--- src/rtl/id_ex_stage_reg.sv ---
// ID/EX pipeline register for the 5-stage MIPS core.
// It also detects load-use hazards and inserts bubbles for hazards and branch flushes.
module id_ex_stage_reg #(
    parameter int DATA_W = 32,
    parameter int REG_W  = 5,
    parameter int CNT_W  = 16
) (
    input  logic              clk_i,
    input  logic              rst_i,
    input  logic              stall_i,
    input  logic              flush_i,
    input  logic              ID_valid_i,
    input  logic [1:0]        ID_WB_i,
    input  logic [1:0]        ID_M_i,
    input  logic [3:0]        ID_EX_i,
    input  logic [DATA_W-1:0] ID_rs_data_i,
    input  logic [DATA_W-1:0] ID_rt_data_i,
    input  logic [DATA_W-1:0] ID_imm_i,
    input  logic [REG_W-1:0]  ID_rs_i,
    input  logic [REG_W-1:0]  ID_rt_i,
    input  logic [REG_W-1:0]  ID_rd_i,
    output logic [1:0]        WB_o,
    output logic [1:0]        M_o,
    output logic [3:0]        EX_o,
    output logic [DATA_W-1:0] rs_data_o,
    output logic [DATA_W-1:0] rt_data_o,
    output logic [DATA_W-1:0] imm_o,
    output logic [REG_W-1:0]  rs_o,
    output logic [REG_W-1:0]  rt_o,
    output logic [REG_W-1:0]  rd_o,
    output logic              valid_o,
    output logic              hazard_o,
    output logic              PC_write_o,
    output logic              IF_ID_write_o,
    output logic [CNT_W-1:0]  bubble_cnt_o
);

    logic [1:0]        r_wb;
    logic [1:0]        r_m;
    logic [3:0]        r_ex;
    logic [DATA_W-1:0] r_rs_data;
    logic [DATA_W-1:0] r_rt_data;
    logic [DATA_W-1:0] r_imm;
    logic [REG_W-1:0]  r_rs;
    logic [REG_W-1:0]  r_rt;
    logic [REG_W-1:0]  r_rd;
    logic              r_valid;
    logic [CNT_W-1:0]  r_bubble_cnt;

    logic w_rt_nonzero;
    logic w_rt_match;
    logic w_hazard;
    logic w_bubble;
    logic w_cnt_full;

    // A load in EX (registered MemRead) whose target feeds the instruction now in ID.
    assign w_rt_nonzero = (r_rt != '0);
    assign w_rt_match   = (r_rt == ID_rs_i) || (r_rt == ID_rt_i);
    assign w_hazard     = r_valid & r_m[1] & w_rt_nonzero & w_rt_match & ID_valid_i;
    assign w_bubble     = flush_i | w_hazard;
    assign w_cnt_full   = (r_bubble_cnt == '1);

    // NOTE: sequential state uses non-blocking assignments so every register samples pre-edge values.
    always_ff @(posedge clk_i or negedge rst_i) begin
        if (!rst_i) begin
            r_wb         <= '0;
            r_m          <= '0;
            r_ex         <= '0;
            r_rs_data    <= '0;
            r_rt_data    <= '0;
            r_imm        <= '0;
            r_rs         <= '0;
            r_rt         <= '0;
            r_rd         <= '0;
            r_valid      <= 1'b0;
            r_bubble_cnt <= '0;
        end else if (!stall_i) begin
            if (w_bubble) begin
                // An all-zero bubble also clears Rs/Rt/Rd so forwarding cannot match it.
                r_wb      <= '0;
                r_m       <= '0;
                r_ex      <= '0;
                r_rs_data <= '0;
                r_rt_data <= '0;
                r_imm     <= '0;
                r_rs      <= '0;
                r_rt      <= '0;
                r_rd      <= '0;
                r_valid   <= 1'b0;
                if (!w_cnt_full) begin
                    r_bubble_cnt <= r_bubble_cnt + CNT_W'(1);
                end
            end else begin
                r_wb      <= ID_valid_i ? ID_WB_i : 2'b00;
                r_m       <= ID_valid_i ? ID_M_i  : 2'b00;
                r_ex      <= ID_EX_i;
                r_rs_data <= ID_rs_data_i;
                r_rt_data <= ID_rt_data_i;
                r_imm     <= ID_imm_i;
                r_rs      <= ID_rs_i;
                r_rt      <= ID_rt_i;
                r_rd      <= ID_rd_i;
                r_valid   <= ID_valid_i;
            end
        end
    end

    assign WB_o          = r_wb;
    assign M_o           = r_m;
    assign EX_o          = r_ex;
    assign rs_data_o     = r_rs_data;
    assign rt_data_o     = r_rt_data;
    assign imm_o         = r_imm;
    assign rs_o          = r_rs;
    assign rt_o          = r_rt;
    assign rd_o          = r_rd;
    assign valid_o       = r_valid;
    assign bubble_cnt_o  = r_bubble_cnt;
    assign hazard_o      = w_hazard;
    assign PC_write_o    = ~(w_hazard | stall_i);
    assign IF_ID_write_o = ~(w_hazard | stall_i);

endmodule

--- config.mk ---
export PLATFORM = asap7
export DESIGN_NAME = id_ex_stage_reg
export DESIGN_NICKNAME = d
export VERILOG_FILES = /design/src/rtl/id_ex_stage_reg.sv
export SDC_FILE = /design/constraint.sdc
export NUM_CORES = 1
export LEC_CHECK = 0
export BUFFER_PORTS_ARGS = -buffer_cell BUFx2_ASAP7_75t_R
export CORE_MARGIN = 2
export CORE_UTILIZATION = 50
export CORNER = BC
export DETAILED_ROUTE_END_ITERATION = 16
export PLACE_DENSITY = 0.79
export SLEW_MARGIN = 20
export SYNTH_ARGS = -nofsm -noshare
export SYNTH_HDL_FRONTEND = slang
export SYNTH_SLANG_ARGS = --single-unit
--- constraint.sdc ---
# times in ps, capacitances in fF
create_clock -name clk_i -period 320 [get_ports clk_i]
set_input_delay 32 -clock clk_i [delete_from_list [all_inputs] [get_ports clk_i]]
set_output_delay 32 -clock clk_i [all_outputs]
set_load 2 [all_outputs]
# Word level (Yosys, flattened, before mapping)
# Cells that the tools add are included.
[classes]
n_addsub = 1
mul = 0
div = 0
order_cmp = 0
n_eq_ne = 3
n_shift = 0
n_mux = 12
n_bitwise = 9
reduce_logical = 3
[ops]
columns = ["operator", "n"]
rows = [
  ["$mux W32", 3],
  ["$add A16 B1 Y16 const B", 1],
  ["$eq A16 B16 Y1 const B", 1],
  ["$mux W5", 3],
  ["$eq A5 B5 Y1", 2],
  ["$mux W2", 4],
  ["$reduce_bool A5 Y1", 1],
  ["$and A1 B1 Y1", 4],
  ["$mux W4", 1],
  ["$not A1 Y1", 3],
  ["$reduce_and A3 Y1", 1],
  ["$or A1 B1 Y1", 2],
  ["$logic_or A1 B1 Y1", 1],
  ["$mux W1", 1],
]
[totals]
register_bits = 136
latch_bits = 0
ramBits = 0
mem_bits_ro = 0
input_bits = 124
out_inout_bits = 139
elab_cells = 39
n_memories = 0

# Logic depth before layout (Yosys ltp)
# Gate-level depths: netlist (run 1).
[depth]
depth_word = 6
ltp_mapped = 8
ltp_nobuf = 6

# Least setup slack after synthesis (run 1)
# No wires, ideal clock.
[synth_path]
path_kind = "register to register"
from = "register r_bubble_cnt[1], in the netlist bubble_cnt_o[1]"
to = "register r_bubble_cnt[3], in the netlist bubble_cnt_o[3]"
setup_ps = 15.3
t_arrival_ps = 241.8
required_ps = 304.7
setup_slack_ps = 62.9
stages_incl_launch_ff = 9
path_buffers = 2
period_less_slack_ps = 257.1
path_cell_list = "DFFASRHQNx1 OR5x1 OR4x1 BUFx3 OR4x1 NAND3x2 BUFx6f OR4x1 XNOR2x1"
[synth_between]
elab_chain_len = 3
elab_cells_between_ends = 4
classes_between = "1 x add/sub; 1 x eq/ne; 1 x bitwise; 1 x reduce/logical"
[synth_rtl]
columns = ["item", "line_no", "source"]
rows = [
  ["start, declared", "48", "logic [CNT_W-1:0] r_bubble_cnt;"],
  ["start signal, assigned", "91", "r_bubble_cnt <= r_bubble_cnt + CNT_W'(1);"],
  ["parallel branches: the longest is 3 deep, another holds $add A16 B1 Y16", "n/a", ""],
]
# Several ways; the timed one is not identified.
# A chain may end at the register's enable or synchronous reset.

# Worst setup path after layout (run 1)
[layout_path]
from = "register r_rt[0], in the netlist rt_o[0]"
to = "output port IF_ID_write_o"
[layout_between]
elab_chain_len = 6
elab_cells_between_ends = 9
classes_between = "2 x eq/ne; 5 x bitwise; 2 x reduce/logical"
[layout_rtl]
columns = ["item", "line_no", "source"]
rows = [
  ["start, declared", "45", "logic [REG_W-1:0] r_rt;"],
  ["start signal, assigned", "101", "r_rt <= ID_rt_i;"],
  ["$reduce_bool A5 Y1 / $eq A5 B5 Y1 (equally long branches)", "57, 58", ""],
  ["$and A1 B1 Y1 / $logic_or A1 B1 Y1 (equally long branches)", "59, 58", ""],
  ["$and A1 B1 Y1 (*) (2 in a row)", "59", "assign w_hazard = r_valid & r_m[1] & w_rt_nonzero & w_rt_match & ID_valid_i;"],
  ["$or A1 B1 Y1 (*)", "121", "assign IF_ID_write_o = ~(w_hazard | stall_i);"],
  ["$not A1 Y1 (*)", "121", ""],
  ["end, declared", "34", "output logic IF_ID_write_o,"],
]
# Every way passes the cells marked *; elsewhere a longest branch is shown, timed or not.

==> flow_summary_export.csv, run 1 <==
group,metric,value,unit
status,status,"finished with violations",
status,failed_checks,"negative hold slack",
floorplanning,core,158,sq um
timing,tightestPinTransition,175,ps
route,wirelength,2.84,mm
worst_setup_path,cp.arrival,279,ps
worst_setup_path,worst-setup-path-type,"flop to output pin",
synth,yosysMostFrequentCell,"INVx1",
timing,finClkSkew,3.51,ps
synth,ys_ff_latch,136,
synth,synthCells,495,
timing,fin_crit_sh,97.1,%
floorplanning,rows,46,
global_route,grt.busiest_layer,"M3",
clocking,clk_transition_reported_paths,11,ps
synth,synth_area_leader_cell,"DFFASRHQNx1",
layout,nets,1248,
synth,synthTopCellsByCount,"INVx1 (139), DFFASRHQNx1 (136), AO32x1 (120)",
clocking,cts_buffer_depth,2,
route,ant_nets,0,
layout,area_growth,59.4,%
synth,yosysUniqueCellTypes,23,
worst_setup_path,critPathLaunchType,"flop",
clocking,post_cts_resize_count,0,
placement,gp_congestion,0.582,
clocking,cts.sinks,136,
clocking,htree_levels,4,
timing,max_freq,3.22,GHz
floorplanning,io_pins,263,
timing,hold_viol_final,1,
route,drt_iter0_drc,294,
timing,holdWs,-1.91,ps
placement,hpwl,1.77,mm
pwr,total_leakage_power,58.2,nW
placement,port_buffers,262,
timing,rsz0062_at_grt,"no",
floorplanning,die_h,16.8,um
pwr,peakVddDrop,4.98,mV
synth,synth_ff_type,"DFFASRHQNx1",
timing,setup_viol,0,
route,viasPerCell,6.76,
floorplanning,dieArea,283,sq um
route,first_pass_iters,4,
route,vias,8298,
layout,n_fill_cell,548,
clocking,cts_tree,"built",
layout,multiInputGateArea,21.5,sq um
timing,min_period,311,ps
global_route,grt_max_degree,121,
route,wl_per_cell,2.31,um
pwr,finalPower,0.00164,W
floorplanning,start_util,51.9,%
global_route,grt_pass1_wl,4.02,mm
global_route,grt_use_total,11.2,%
global_route,gr-total-overflow,0,
clocking,hold_buffers,197,
pwr,cellPowerDensity,12500,nW/um^2
synth,yosys_warnings,1,
synth,ys_async_sr_fraction,100,%
route,drc,0,
worst_setup_path,crit_fanout,45,
layout,diodes,0,
synth,yosysTopAreaCellShare,62.8,%
clocking,postCtsSetupBuffers,0,
worst_setup_path,worst_setup_path_end_kind,"output pin",
min_path,hp-class,"primary input to async pin",
synth,avgSynthCellArea,0.166,sq um
global_route,grt_pass1_vias,7446,
layout,final_layout_size_suffix_gt1_share,50.5,%
timing,slew_headroom,45.3,%
clocking,cts_root_buf,"BUFx4",
clocking,numCtsBuffers,17,
global_route,grt_use_m4,6.94,%
worst_setup_path,cp.required,288,ps
timing,maxSlewViolCount,0,
synth,synth_area_leaders,"DFFASRHQNx1 (63%), AO32x1 (17%), INVx1 (7.4%), BUFx2 (3.4%), XOR2x2 (2.0%)",
clocking,clk_latency,61,ps
global_route,grt_use_m3,22.1,%
timing,totalNegativeSetupSlack,0,ps
synth,seq_area_frac_synth,62.8,%
floorplanning,dieWidth,16.8,um
job,maxCapViolCount,0,
synth,syn_area,82.2,sq um
layout,ff_latch_area,51.6,sq um
global_route,gr-usage-m2,20.6,%
-- sequential cells by signal, indices dropped and copies added, names as in the netlist --
name	flops
rd_o	5
valid_o	1
rt_data_o	32
bubble_cnt_o	16
EX_o	4
rs_o	5
M_o	2
imm_o	32
rs_data_o	32
WB_o	2
rt_o	5
-- placed cells by master (no fill, tap or decap), types with 7 or more instances in the layout --
cell,instances
BUFx2,508
INVx1,138
DFFASRHQNx1,136
TIEHIx1,136
AO32x1,120
BUFx10,16
XOR2x2,10
OR4x1,8
OR3x1,8
XNOR2x2,7
-- metrics by stage --
stage	utilization (%)	hold slack [ps]	setup WS [ps]	cell area (sq um)	std cells
after floorplan	-	15.1	62.9	88.1	630
after global placement	68.1	40.0	47.0	108	952
after detailed placement	68.1	40.2	41.0	108	952
after CTS	80.5	-14.2	11.6	127	1180
after global routing	82.7	0.287	0.986	131	1228
final	82.7	-1.91	9.32	131	1228
-- final timing paths --
kind | end | cells after the start | slack, ps | start
max | IF_ID_write_o | 5 | 9 | rt_o[0]
min | imm_o[15] | 2 | -2 | rst_i
max reg2reg | bubble_cnt_o[12] | 6 | 38 | bubble_cnt_o[1]
min reg2reg | bubble_cnt_o[15] | 1 | 40 | bubble_cnt_o[15]
max in group asynchronous | rt_data_o[6] | 3 | 202 | rst_i
min in group clk_i | valid_o | 3 | 5 | ID_valid_i
-- power breakdown --
part	total (W)	leakage, nW	internal [W]	switching [W]
Combinational	0.000399	38.6	0.000200	0.000199
Sequential	0.000569	14.9	0.000531	0.0000381
Clock	0.000675	4.79	0.000422	0.000253
Total	0.00164	58.2	0.00115	0.000491
-- kinds of logic (layout without fill, tap and decap cells) --
family | Yosys count | in the layout | share of synthesized area [%]
XOR/XNOR | 22 | 22 | 4.38
other | 1 | 136 | 0.0532
buffers and inverters | 179 | 685 | 11.1
flip-flops | 136 | 136 | 62.8
AND/OR/NAND/NOR | 31 | 31 | 3.85
AO/OA/AOI/OAI | 126 | 126 | 17.9
-- cell type report --
| cell class | count | area share (%) |
|---|---|---|
| multi-input combinational | 179 | 16.4 |
| sequential | 136 | 39.4 |
| clock buffer | 26 | 3.71 |
| clock inverter | 5 | 0.301 |
| tap | 92 | 2.05 |
| tie | 136 | 4.54 |
| inverter | 139 | 4.65 |
| timing repair buffer | 515 | 28.9 |
-- worst max-delay path, stage by stage, from the launching register on --
cell and delay [ps]:
DFFASRHQNx1 51, XOR2x2 29, AND5x1 31, OA21x2 21
NOR2x2 40, BUFx2 34
-- per-layer routing --
| metal | share of wire, % | wire length, um | vias to the layer above |
|---|---|---|---|
| M6 | 0.035 | 1 | 0 |
| M1 | - | - | 2832 |
| M2 | 26 | 734 | 4205 |
| M3 | 49 | 1390 | 1076 |
| M5 | 6.2 | 176 | 5 |
| M7 | 0 | 0 | - |
| M4 | 19 | 534 | 180 |
No activity file was read; power rests on OpenSTA's default activity.
==> inputs of run 2 (changes only) <==
CORE_ASPECT_RATIO = 0.7   (was not set)
CTS_CLUSTER_DIAMETER = 50   (was not set)
==> run 2 against run 1 <==
The run now ends clean. Combinational power about the same. Sequential cell count did not move. Utilization decreased by 1.2 points. Clock-buffer cell count grew 1. Non-clock buffer count unchanged. Die area is 0.59% higher. First-iteration DRC count increased by 23%. Critical endpoint unchanged.
==> flow_summary_export.csv, run 2 (synthesis gave the netlist of run 1 again) <==
group,metric,value,unit
worst_setup_path,crit_buf_inv,1,
worst_setup_path,critPathSlowestCell,"DFFASRHQNx1",
route,wl_m3,1.38,mm
worst_setup_path,cp.required,288,ps
clocking,cts.sinks,136,
placement,port_buffers,262,
route,wirelength,2.81,mm
route,drt_iter0_drc,362,
layout,mostFrequentLayoutCells,"BUFx2 (509), INVx1 (138), DFFASRHQNx1 (136), TIEHIx1 (136), AO32x1 (120)",
route,top_layer,"M5",
timing,holdWs,3.17,ps
floorplanning,dieWidth,19.3,um
timing,min_period,309,ps
placement,gp_congestion,0.577,
floorplanning,io_pins,263,
clocking,clk_latency,61,ps
layout,area_growth,59.1,%
placement,placed_area,107,sq um
layout,n_fill_cell,598,
floorplanning,die_h,14.7,um
min_path,hp-class,"primary input to flop",
clocking,cts_tree,"built",
timing,fin_crit_sh,96.4,%
worst_setup_path,path_delay_family,"simple AND/OR/NAND/NOR gates",
pwr,cellPowerDensity,12800,nW/um^2
status,status,"finished clean",
global_route,gr-total-overflow,0,
layout,postLayoutCoreUtil,81.5,%
layout,diodes,0,
route,drc,0,
global_route,grt_pass1_vias,7355,
clocking,cts_root_buf,"BUFx4",
timing,setup_viol,0,
layout,final_layout_size_suffix_gt1_share,50.5,%
clocking,post_cts_resize_count,0,
clocking,numCtsBuffers,17,
clocking,cts_buffer_depth,2,
pwr,peakVddDrop,7.12,mV
layout,final_area,131,sq um
route,first_pass_iters,4,
route,drt-m2-wl,750,um
timing,slew_headroom,38.0,%
timing,maxSlewViolCount,0,
layout,nets,1248,
timing,max_freq,3.24,GHz
pwr,total_leakage_power,58.5,nW
worst_setup_path,crit_fanout,43,
worst_setup_path,path_cells,"XOR2x2 -> AND5x1 -> OA21x2 -> NOR2x2 -> BUFx2",
timing,totalNegativeSetupSlack,0,ps
timing,tightestPinTransition,198,ps
layout,final_common_cell,"BUFx2",
global_route,grt_use_total,11.2,%
floorplanning,core,160,sq um
timing,hold_viol_final,0,
worst_setup_path,worst_setup_path_end_kind,"output pin",
worst_setup_path,cp.arrival,277,ps
clocking,htree_levels,4,
route,viasPerCell,6.74,
route,vias,8185,
route,ant_nets,0,
worst_setup_path,cpPeakStageDelay,51,ps
route,m4_length,513,um
worst_setup_path,worst-setup-path-type,"flop to output pin",
timing,finClkSkew,3.27,ps
floorplanning,start_util,51.2,%
global_route,grt_pass1_wl,4.01,mm
floorplanning,rows,39,
route,wl_per_cell,2.31,um
worst_setup_path,critPathLaunchType,"flop",
floorplanning,dieArea,285,sq um
global_route,grt_max_degree,121,
clocking,clk_transition_reported_paths,11,ps
job,maxCapViolCount,0,
timing,rsz0062_at_grt,"no",
placement,hpwl,1.82,mm
[run 2: metrics by stage]
stage | worst slack, ps | power (W) | instances
2_1_floorplan | 62.9 | 0.000763 | 630
3_3_place_gp | 47.3 | 0.000896 | 938
3_5_place_dp | 40.8 | 0.000902 | 938
4_1_cts | 11.7 | 0.00164 | 1164
5_1_grt | 3.16 | 0.00170 | 1214
6_report | 11.4 | 0.00167 | 1214
[run 2: per-layer routing]
layer / vias to the layer above / track usage [%]
M7: - / 0
M6: 0 / 0
M5: 0 / 4.41
M4: 172 / 7.61
M3: 991 / 22.6
M2: 4186 / 20.6
M1: 2836 / -
[run 2: path summary, 6_finish.rpt]
kind,slack (ps),endpoint,startpoint,cells past startpoint
min in group asynchronous,12,imm_o[14],rst_i,4
setup / recovery,11,IF_ID_write_o,rt_o[0],5
setup reg to reg,32,bubble_cnt_o[12],bubble_cnt_o[1],6
max in group asynchronous,257,rs_data_o[25],rst_i,4
hold reg to reg,43,bubble_cnt_o[15],bubble_cnt_o[15],1
hold / removal,3,rs_o[0],ID_rs_i[0],3
[run 2: repair_timing]
action	CTS	global route
hold buffers	195	50
setup buffers	0	0
endpoints found under the setup margin	0	0
hold endpoints to repair	157	28
[run 2: area by class of cell]
cell class / count / area (sq um) / share of cell area, %
Clock buffer: 27 / 5.10 / 3.90
Multi-Input combinational cell: 179 / 21.5 / 16.5
Sequential cell: 136 / 51.6 / 39.4
Inverter: 139 / 6.09 / 4.66
Tie cell: 136 / 5.95 / 4.55
Timing Repair Buffer: 515 / 37.9 / 29.0
Tap cell: 78 / 2.27 / 1.74
Clock inverter: 4 / 0.321 / 0.245
[run 2: worst register-to-register path, delay by kind of cell (launching register included)]
kind / cells / stage delay (ps)
and+or+nand+nor: 5 / 196
DFF: 1 / 56
xor gates and xnor gates: 1 / 21
[run 2: power by group]
part           switching [W]  internal (W)
Sequential         0.0000377      0.000531
Combinational       0.000200      0.000200
Clock               0.000253      0.000445
